$ cat config.mk
export PLATFORM = ihp-sg13g2
export DESIGN_NAME = mult_rr_scheduler
export DESIGN_NICKNAME = d
export VERILOG_FILES = /design/src/rtl/mult_rr_scheduler.sv
export SDC_FILE = /design/constraint.sdc
export NUM_CORES = 1
export LEC_CHECK = 0
export BUFFER_PORTS_ARGS = -buffer_cell sg13g2_buf_2
export CAP_MARGIN = 10
export CORE_MARGIN = 20
export CORE_UTILIZATION = 35
export CTS_BUF_LIST = sg13g2_buf_4 sg13g2_buf_8
export CTS_CLUSTER_SIZE = 5
export DETAILED_ROUTE_END_ITERATION = 10
export GPL_TIMING_DRIVEN = 0
export PLACE_DENSITY_LB_ADDON = 0.1
export SLEW_MARGIN = 20
export SYNTH_ARGS = -nofsm -noshare
export SYNTH_HDL_FRONTEND = slang
export SYNTH_SLANG_ARGS = --single-unit
$ cat constraint.sdc
create_clock -name clk -period 4.76 [get_ports clk]
set_input_delay 0.476 -clock clk [delete_from_list [all_inputs] [get_ports clk]]
set_output_delay 0.476 -clock clk [all_outputs]
set_load 0.05 [all_outputs]
$ cat src/rtl/mult_rr_scheduler.sv
// Round-robin scheduler sharing one registered 16x16 signed Booth multiplier
// among NUM_REQ requesters, with valid/ready handshakes on both sides.

module booth_wallace_cla (
  input  logic signed [15:0] i_a,
  input  logic signed [15:0] i_b,
  output logic signed [31:0] o_p
);
  // Radix-4 Booth recoding: each 3-bit window of {b,0} selects 0, +-a or +-2a.
  function automatic logic signed [31:0] booth_pp(input logic [2:0] dig,
                                                 input logic signed [31:0] ax);
    logic signed [31:0] pp;
    case (dig)
      3'b001, 3'b010: pp = ax;
      3'b011:         pp = ax <<< 1;
      3'b100:         pp = -(ax <<< 1);
      3'b101, 3'b110: pp = -ax;
      default:        pp = '0;
    endcase
    return pp;
  endfunction

  logic        [16:0] w_bx;
  logic signed [31:0] w_ax;
  logic signed [31:0] w_pp  [8];
  logic signed [31:0] w_sum [9];

  assign w_bx     = {i_b, 1'b0};
  assign w_ax     = {{16{i_a[15]}}, i_a};
  assign w_sum[0] = '0;

  for (genvar gj = 0; gj < 8; gj++) begin : g_pp
    assign w_pp[gj]      = booth_pp(w_bx[2*gj +: 3], w_ax) <<< (2*gj);
    assign w_sum[gj + 1] = w_sum[gj] + w_pp[gj];
  end

  assign o_p = w_sum[8];
endmodule

module mult_rr_scheduler #(
  parameter int NUM_REQ = 4,
  parameter int ID_W    = 2
) (
  input  logic                      clk,
  input  logic                      rst_n,
  input  logic [NUM_REQ-1:0]        req_valid,
  output logic [NUM_REQ-1:0]        req_ready,
  input  logic [16*NUM_REQ-1:0]     req_a,
  input  logic [16*NUM_REQ-1:0]     req_b,
  output logic                      resp_valid,
  input  logic                      resp_ready,
  output logic signed [31:0]        resp_product,
  output logic [ID_W-1:0]           resp_id,
  output logic                      busy,
  output logic [15:0]               ops_done
);
  typedef enum logic [1:0] {IDLE, EXEC, RESP} state_t;

  state_t                    r_state, w_next;
  logic [ID_W-1:0]           r_ptr;
  logic signed [15:0]        r_a_p0, r_b_p0;
  logic [ID_W-1:0]           r_id_p0;
  logic signed [31:0]        r_prod_p1;
  logic [ID_W-1:0]           r_id_p1;
  logic                      r_vld_p1;
  logic [15:0]               r_ops;

  logic signed [15:0]        w_a [NUM_REQ];
  logic signed [15:0]        w_b [NUM_REQ];
  logic                      w_found;
  logic [ID_W-1:0]           w_grant, w_nptr;
  logic [ID_W:0]             w_cand;
  logic signed [31:0]        w_prod;

  for (genvar gi = 0; gi < NUM_REQ; gi++) begin : g_unpack
    assign w_a[gi] = req_a[16*gi +: 16];
    assign w_b[gi] = req_b[16*gi +: 16];
  end

  // First valid requester at or after ptr, wrapping modulo NUM_REQ.
  always_comb begin
    w_found = 1'b0;
    w_grant = '0;
    w_cand  = '0;
    for (int k = 0; k < NUM_REQ; k++) begin
      w_cand = {1'b0, r_ptr} + (ID_W+1)'(k);
      if (w_cand >= (ID_W+1)'(NUM_REQ)) w_cand = w_cand - (ID_W+1)'(NUM_REQ);
      if (!w_found && req_valid[w_cand[ID_W-1:0]]) begin
        w_found = 1'b1;
        w_grant = w_cand[ID_W-1:0];
      end
    end
  end

  assign w_nptr = (w_grant == ID_W'(NUM_REQ - 1)) ? '0 : w_grant + 1'b1;

  always_comb begin
    w_next = r_state;
    case (r_state)
      IDLE:    if (w_found) w_next = EXEC;
      EXEC:    w_next = RESP;
      RESP:    if (resp_ready) w_next = IDLE;
      default: w_next = IDLE;
    endcase
  end

  assign req_ready = (rst_n && r_state == IDLE && w_found)
                     ? (NUM_REQ'(1) << w_grant) : '0;

  booth_wallace_cla u_mult (
    .i_a (r_a_p0),
    .i_b (r_b_p0),
    .o_p (w_prod)
  );

  always_ff @(posedge clk) begin
    if (!rst_n) begin
      r_state   <= IDLE;
      r_ptr     <= '0;
      r_a_p0    <= '0;
      r_b_p0    <= '0;
      r_id_p0   <= '0;
      r_prod_p1 <= '0;
      r_id_p1   <= '0;
      r_vld_p1  <= 1'b0;
      r_ops     <= '0;
    end else begin
      r_state <= w_next;
      case (r_state)
        // p0: operand capture on grant
        IDLE: if (w_found) begin
          r_a_p0  <= w_a[w_grant];
          r_b_p0  <= w_b[w_grant];
          r_id_p0 <= w_grant;
          r_ptr   <= w_nptr;
        end
        // p1: product capture after a full cycle through the multiplier
        EXEC: begin
          r_prod_p1 <= w_prod;
          r_id_p1   <= r_id_p0;
          r_vld_p1  <= 1'b1;
        end
        RESP: if (resp_ready) begin
          r_vld_p1 <= 1'b0;
          r_ops    <= r_ops + 16'd1;
        end
        default: ;
      endcase
    end
  end

  assign resp_valid   = r_vld_p1;
  assign resp_product = r_prod_p1;
  assign resp_id      = r_id_p1;
  assign busy         = (r_state != IDLE);
  assign ops_done     = r_ops;
endmodule

==> summary.md, run 1 <==
| Metric | Value |
|---|---|
| VDD IR max | 32.62 mV |
| Final core utilization | 0.4443 |
| Final clock period utilization by the worst path | 0.9939 |
| Max-cap viol count | 0 |
| Core Box Area | 92,900 sq um |
| IO Port Bufs | 187 |
| Worst r2r src | r_a_p0[3] |
| Chip height | 347.5 microns |
| Most frequent CP cell | buf_2 |
| Hold Fails Final Rpt | 0 |
| First-pass GRT wire length | 183,900 microns |
| Syn-to-layout area delta | 24.75% |
| PnR Total Power | 0.01387 W |
| Setup TNS | 0 ps |
| Startpoint types | flop |
| Setup violators final | 0 |
| Worst hold slack | 296.5 ps |
| Final layout net count | 3,805 |
| WL Metal2 | 54,240 microns |
| Drt first pass iters | 5 |
| Routability Congestion | 0.5997 |
| CTS H-tree lvls | 4 |
| Crit-path max FO | 8 |
| DRC Markers | 0 |
| Max Transition Viols Final | 0 |
| Starting Density | 0.3562 |
| ANT nets after route | 0 |
| WL Metal3 | 57,420 microns |
| Outcome | finished with violations |
| Yosys top cell by area | dfrbpq_1 |
| Hpwl dp | 109,000 microns |
| Mapped Area | 33,090 sq um |
| Final non-filler cell area | 41,280 sq um |
| CP endpoint | resp_product[31] |
| Drt wl/cell | 35.46 microns |
| Number of global-route vias before repair | 23,200 |
| Register-to-Register Path Depth | 37 |
| Row count | 80 |
| # hold bufs at CTS | 0 |
| Failing checks | max-fanout violations |
| Worst skew pair latency | 280 ps |
| Final min period | 4731 ps |
| #FFs+latches synth | 89 |
| Reg2reg end | resp_product[31] |
| I/O pins | 191 |
| R2R setup slack | 30 ps |
| Metal4 wire length | 16,050 microns |
| Iter 0 DRT Violations | 2,289 |
| TritonCTS Buffers | 17 |
| Number of antenna violations at the first check in global routing | 0 |
| Slowest Stage Delay on Critical Path | 240 ps |
| CTS tree | done |
| Pwr dens | 335.9 nW/um^2 |
| Vias | 24,890 |
| Largest net degree at the start of global routing | 17 |
| Synth area leaders | dfrbpq_1, xnor2_1, a21oi_1 |
| Total clock sinks | 89 |
| Crit. Startpoint | r_a_p0[3] |
| Max-fanout violation count | 1 |
| WP data required | 4910 ps |
| Worst-margin pin slew | 514.4 ps |
| Standby leakage power | 3392 nW |
| Netlist cell types | 37 |
| Die Width | 347.5 microns |
| Hold WC Path Type | flop to flop |
| CP max stage cell | o21ai_1 |
| Gr ovfl total | 0 |
| Overall routing resource usage | 0.1358 |
| Total Wirelength | 130,300 microns |
| Clock slew at reported path FFs | 30 ps |
| Root buffer cell | buf_8 |
| # diodes | 0 |
| Top cell type's share of synthesized area | 0.1318 |
| Full die area | 120,700 sq um |
| Vias per cell | 6.772 |
| Synth Instances | 2,892 |
| CP arrival | 4880 ps |
| Main synth FF type | dfrbpq_1 |
| Max Freq | 0.2114 GHz |
| # Taps | 0 |
| Syn avg cell area | 11.44 sq um |
| Dpl cell area | 37,020 sq um |
| RSZ-0062 raised after global routing | true |
| Clock Skew | 12.82 ps |
| Yosys warns | 1 |
| CP Capture Type | flop |
| Relative slew slack | 0.7949 |
| CTS max path bufs | 2 |
| Crit Path Category | flop to flop |
| Share of cells above drive strength 1 | 0.1736 |
| Post-synthesis sequential area ratio | 0.1318 |
## worst min-delay path by stage
stage | to | slack, ps | cells past startpoint | start
floorplan | resp_id[1] | 270 | 2 | r_id_p0[1]
global placement | resp_product[5] | 290 | 2 | resp_product[5]
detailed placement | resp_product[5] | 290 | 2 | resp_product[5]
CTS | resp_product[5] | 300 | 2 | resp_product[5]
global route | resp_product[5] | 310 | 2 | resp_product[5]
finish | resp_product[5] | 300 | 2 | resp_product[5]
## cells in the mapped netlist (21+ instances only)
master    count
nor3_1       77
inv_1        79
nor2b_1      53
mux2_1       46
mux4_1       35
a21oi_1     339
nand2_1     222
dfrbpq_1     89
or2_1        46
a22oi_1      94
nand2b_1     36
xor2_1       73
buf_4        28
buf_1       246
nand4_1      21
and3_1       24
a21o_1      110
a221oi_1    108
and2_1       82
nand3_1     109
nor2_1      323
buf_2        87
o21ai_1     232
xnor2_1     236
nor4_1       23
## kinds of logic after synthesis
kind of cell,share of synthesized area
muxes,0.06553
DFF,0.1318
other,0.0002194
AOI/OAI and AO/OA,0.2814
and+or+nand+nor,0.2774
xor gates and xnor gates,0.1356
buffers and inverters,0.1081
## area by class of cell
type                    instances  area [sq um]
plain buffers                 356          3348
clock buffers                  17         401.0
clock inverters                 7         38.10
fillers                      6133         51620
inverters                      79         446.3
multi-input cells            2355         25570
flip-flops and latches         89          4367
tie cells                      89         645.9
repair buffers                683          6465
## power by group
part / internal, W / switching [W] / total [W]
clock network: 0.000265 / 0.000239 / 0.000507
registers: 0.00118 / 0.0000334 / 0.00122
logic: 0.00550 / 0.00664 / 0.0121
total: 0.00695 / 0.00691 / 0.0139
## layout by cell type (no fill, tap or decap), types with 3 or more instances in the layout
cell	count
nand4_1	21
a221oi_1	108
dfrbpq_2	4
nand2_2	9
dfrbpq_1	85
nor2b_1	51
nand2b_1	36
a21oi_2	44
nand2_1	216
mux4_1	35
or3_1	18
nor2_2	17
nor4_2	13
mux2_1	46
inv_1	81
and2_1	80
buf_16	9
tiehi	89
inv_2	3
xnor2_1	236
nand3b_1	9
nor3_2	12
and3_1	22
xor2_1	73
buf_8	58
or2_1	46
buf_4	78
nor2_1	308
and4_1	13
a21oi_1	305
nor4_1	14
buf_2	382
a22oi_1	94
buf_1	529
a21o_1	110
nand3_1	109
o21ai_1	232
nor3_1	70
## per-stage QoR
stage / cells / setup slack (ps)
global route: 3675 / -358.8
finish: 3675 / 29.25
floorplan: 2980 / 903.1
detailed placement: 3387 / -1043
global placement: 3167 / -385.3
CTS: 3571 / -2.831
## routing by layer
layer,up-vias,share of wire,GRT usage
Metal1,11630,-,-
Metal2,11330,0.42,0.2978
Metal3,1748,0.44,0.2218
Metal4,182,0.12,0.02750
Metal5,-,0.020,0.005664
## critical path, delay by kind of cell, from the launching register on
kind,cells,cell delay [ps]
and+or+nand+nor,8,860
buffers and inverters,13,1610
DFF,1,170
xor gates and xnor gates,1,110
AOI/OAI and AO/OA,15,1840
## repair_timing
item	in CTS	in global routing
endpoints found under the hold margin	0	0
setup buffers	164	138
resized for setup	178	179
pin swaps	83	142
setup endpoints to repair	13	13
## flip-flops by register name, indices dropped and copies added (netlist names)
signal / count
resp_product: 32
r_a_p0: 16
r_state: 2
r_ptr: 2
resp_id: 2
r_id_p0: 2
resp_valid: 1
ops_done: 16
r_b_p0: 16
(Power assumes the default switching activity.)
==> inputs of run 2 (changes only) <==
--- a/config.mk
+++ b/config.mk
@@ -7,6 +7,7 @@
 export LEC_CHECK = 0
 export BUFFER_PORTS_ARGS = -buffer_cell sg13g2_buf_2
 export CAP_MARGIN = 10
+export CORE_ASPECT_RATIO = 1.2
 export CORE_MARGIN = 20
 export CORE_UTILIZATION = 35
 export CTS_BUF_LIST = sg13g2_buf_4 sg13g2_buf_8
==> constraint.sdc (replaced) <==
create_clock -name clk -period 3.9 [get_ports clk]
set_input_delay 0.39 -clock clk [delete_from_list [all_inputs] [get_ports clk]]
set_output_delay 0.39 -clock clk [all_outputs]
set_load 0.05 [all_outputs]
==> summary.md, run 2 (same netlist as run 1, synthesis figures left out) <==
| Metric | Value |
|---|---|
| Worst r2r src | r_a_p0[2] |
| WL Metal2 | 55,390 microns |
| Register-to-Register Path Depth | 57 |
| RSZ-0062 raised after global routing | true |
| Number of global-route vias before repair | 23,280 |
| Final clock period utilization by the worst path | 1.243 |
| Standby leakage power | 3423 nW |
| Hold Fails Final Rpt | 0 |
| Iter 0 DRT Violations | 2,506 |
| # Taps | 0 |
| Max Transition Viols Final | 0 |
| CP arrival | 5020 ps |
| Root buffer cell | buf_8 |
| Die Width | 320.7 microns |
| Worst-margin pin slew | 552.0 ps |
| DRC Markers | 0 |
| NetSw | 0.008379 W |
| Core Box Area | 93,250 sq um |
| Top sig layer | Metal5 |
| Max-fanout violation count | 1 |
| Drt wl/cell | 36.03 microns |
| Number of antenna violations at the first check in global routing | 1 |
| Outcome | finished with violations |
| # hold bufs at CTS | 0 |
| Pwr dens | 400.0 nW/um^2 |
| Inst Count DP | 3,387 |
| Chip height | 376.8 microns |
| Vias per cell | 6.744 |
| TritonCTS Buffers | 17 |
| Worst skew pair latency | 290 ps |
| Row count | 88 |
| Final layout net count | 3,795 |
| I/O pins | 191 |
| IO Port Bufs | 187 |
| WL Metal3 | 53,330 microns |
| Most frequent CP cell | buf_1 |
| Hold Path Cell Cnt | 2 |
| # diodes | 0 |
| CTS H-tree lvls | 4 |
| Comb power frac | 0.870 |
| Slowest Stage Delay on Critical Path | 190 ps |
| WP data required | 4070 ps |
| Total clock sinks | 89 |
| CTS tree | done |
| CTS max path bufs | 2 |
| Share of cells above drive strength 1 | 0.1683 |
| Setup violators final | 16 |
| Fill cells | 6,169 |
| Hold WC Path Type | flop to flop |
| Final core utilization | 0.4405 |
| Crit Path Category | flop to flop |
| Reg power frac | 0.091 |
| ANT nets after route | 0 |
| Metal4 wire length | 21,430 microns |
| Clock slew at reported path FFs | 50 ps |
| Startpoint types | flop |
| CP Capture Type | flop |
| Final std cells w/o fill | 3,665 |
| Clk pwr share | 0.040 |
| Max Freq | 0.2063 GHz |
| CP max stage cell | dfrbpq_2 |
| Most frequent cells in the layout | buf_1, buf_2, nor2_1 |
| First-pass GRT wire length | 186,000 microns |
| Final min period | 4848 ps |
| Routability Congestion | 0.6255 |
| Max-cap viol count | 0 |
| Full die area | 120,800 sq um |
| Clock Skew | 19.60 ps |
| Largest net degree at the start of global routing | 17 |
| R2R setup slack | -950 ps |
| Crit. Startpoint | r_a_p0[2] |
| Total Wirelength | 132,000 microns |
| Post-route setup slack | -947.5 ps |
| Max reg flops | 32 |
| Setup TNS | -7113 ps |
| Reg2reg end | resp_product[7] |
| Worst hold slack | 298.6 ps |
| Relative slew slack | 0.7799 |
| Failing checks | max-fanout violations, negative setup slack |
| Starting Density | 0.3549 |
| PnR Total Power | 0.01643 W |
| Crit-path max FO | 8 |
| Hpwl dp | 110,400 microns |
| Overall routing resource usage | 0.1401 |
| Internal power | 0.008044 W |
| Drt first pass iters | 5 |
| Sw Share | 0.5101 |
| Gr ovfl total | 0 |
| CP endpoint | resp_product[7] |
| Syn-to-layout area delta | 24.12% |
| Vias | 24,720 |
| VDD IR max | 17.83 mV |
| Most common cell after layout, fill and taps aside | buf_1 |
## run 2: changes by cell type in the layout (fill, tap and decap cells not counted), sizes merged
cell  delta
buf     -10
## run 2: per-layer routing
layer   vias up  global-route usage
Metal3     1747              0.2058
Metal2    11200              0.3152
Metal5        -            0.004141
Metal4      157             0.05111
Metal1    11610                   -
## run 2: worst max-delay path, delay by kind of cell (launching register included)
family	cells	cell delay, ps
AO/OA/AOI/OAI	4	480
XOR/XNOR	4	440
buffers and inverters	45	3380
flip-flops	1	190
AND/OR/NAND/NOR	4	270
## run 2: cell type report
cell class / instances / area, sq um / area share
clock inverter: 7 / 38.10 / 0.0009277
clock buffer: 17 / 401.0 / 0.009763
buffer: 358 / 3291 / 0.08014
tie: 89 / 645.9 / 0.01573
multi-input combinational: 2355 / 25500 / 0.6209
timing repair buffer: 671 / 6378 / 0.1553
sequential: 89 / 4371 / 0.1064
inverter: 79 / 444.5 / 0.01082
## run 2: how the worst min path moves through the flow
stage / start / to
after global placement: resp_id[0] / resp_id[0]
after floorplan: r_id_p0[1] / resp_id[1]
final: r_id_p0[1] / resp_id[1]
after CTS: resp_ready / r_state[1]
after detailed placement: resp_product[5] / resp_product[5]
after global routing: resp_ready / r_state[1]
## run 2: what timing repair did
item	in CTS	in global routing
pin swaps	113	104
resized for setup	226	123
setup buffers	220	82
hold endpoints to repair	0	0
endpoints found under the setup margin	20	19
## run 2: power by group through the flow
stage	registers, W	logic (W)	clock network, W
finish	0.00149	0.0143	0.000655
global placement	0.00149	0.0117	0
floorplan	0.00159	0.00921	0
detailed placement	0.00149	0.0121	0
global route	0.00150	0.0157	0.000716
CTS	0.00148	0.0135	0.000673
## run 2: per-stage QoR
step | setup WS, ps | area [sq um]
6_report | -947.5 | 41070
5_1_grt | -1283 | 41070
4_1_cts | -860.9 | 40140
3_5_place_dp | -1922 | 37020
3_3_place_gp | -1329 | 35420
2_1_floorplan | 43.13 | 33730
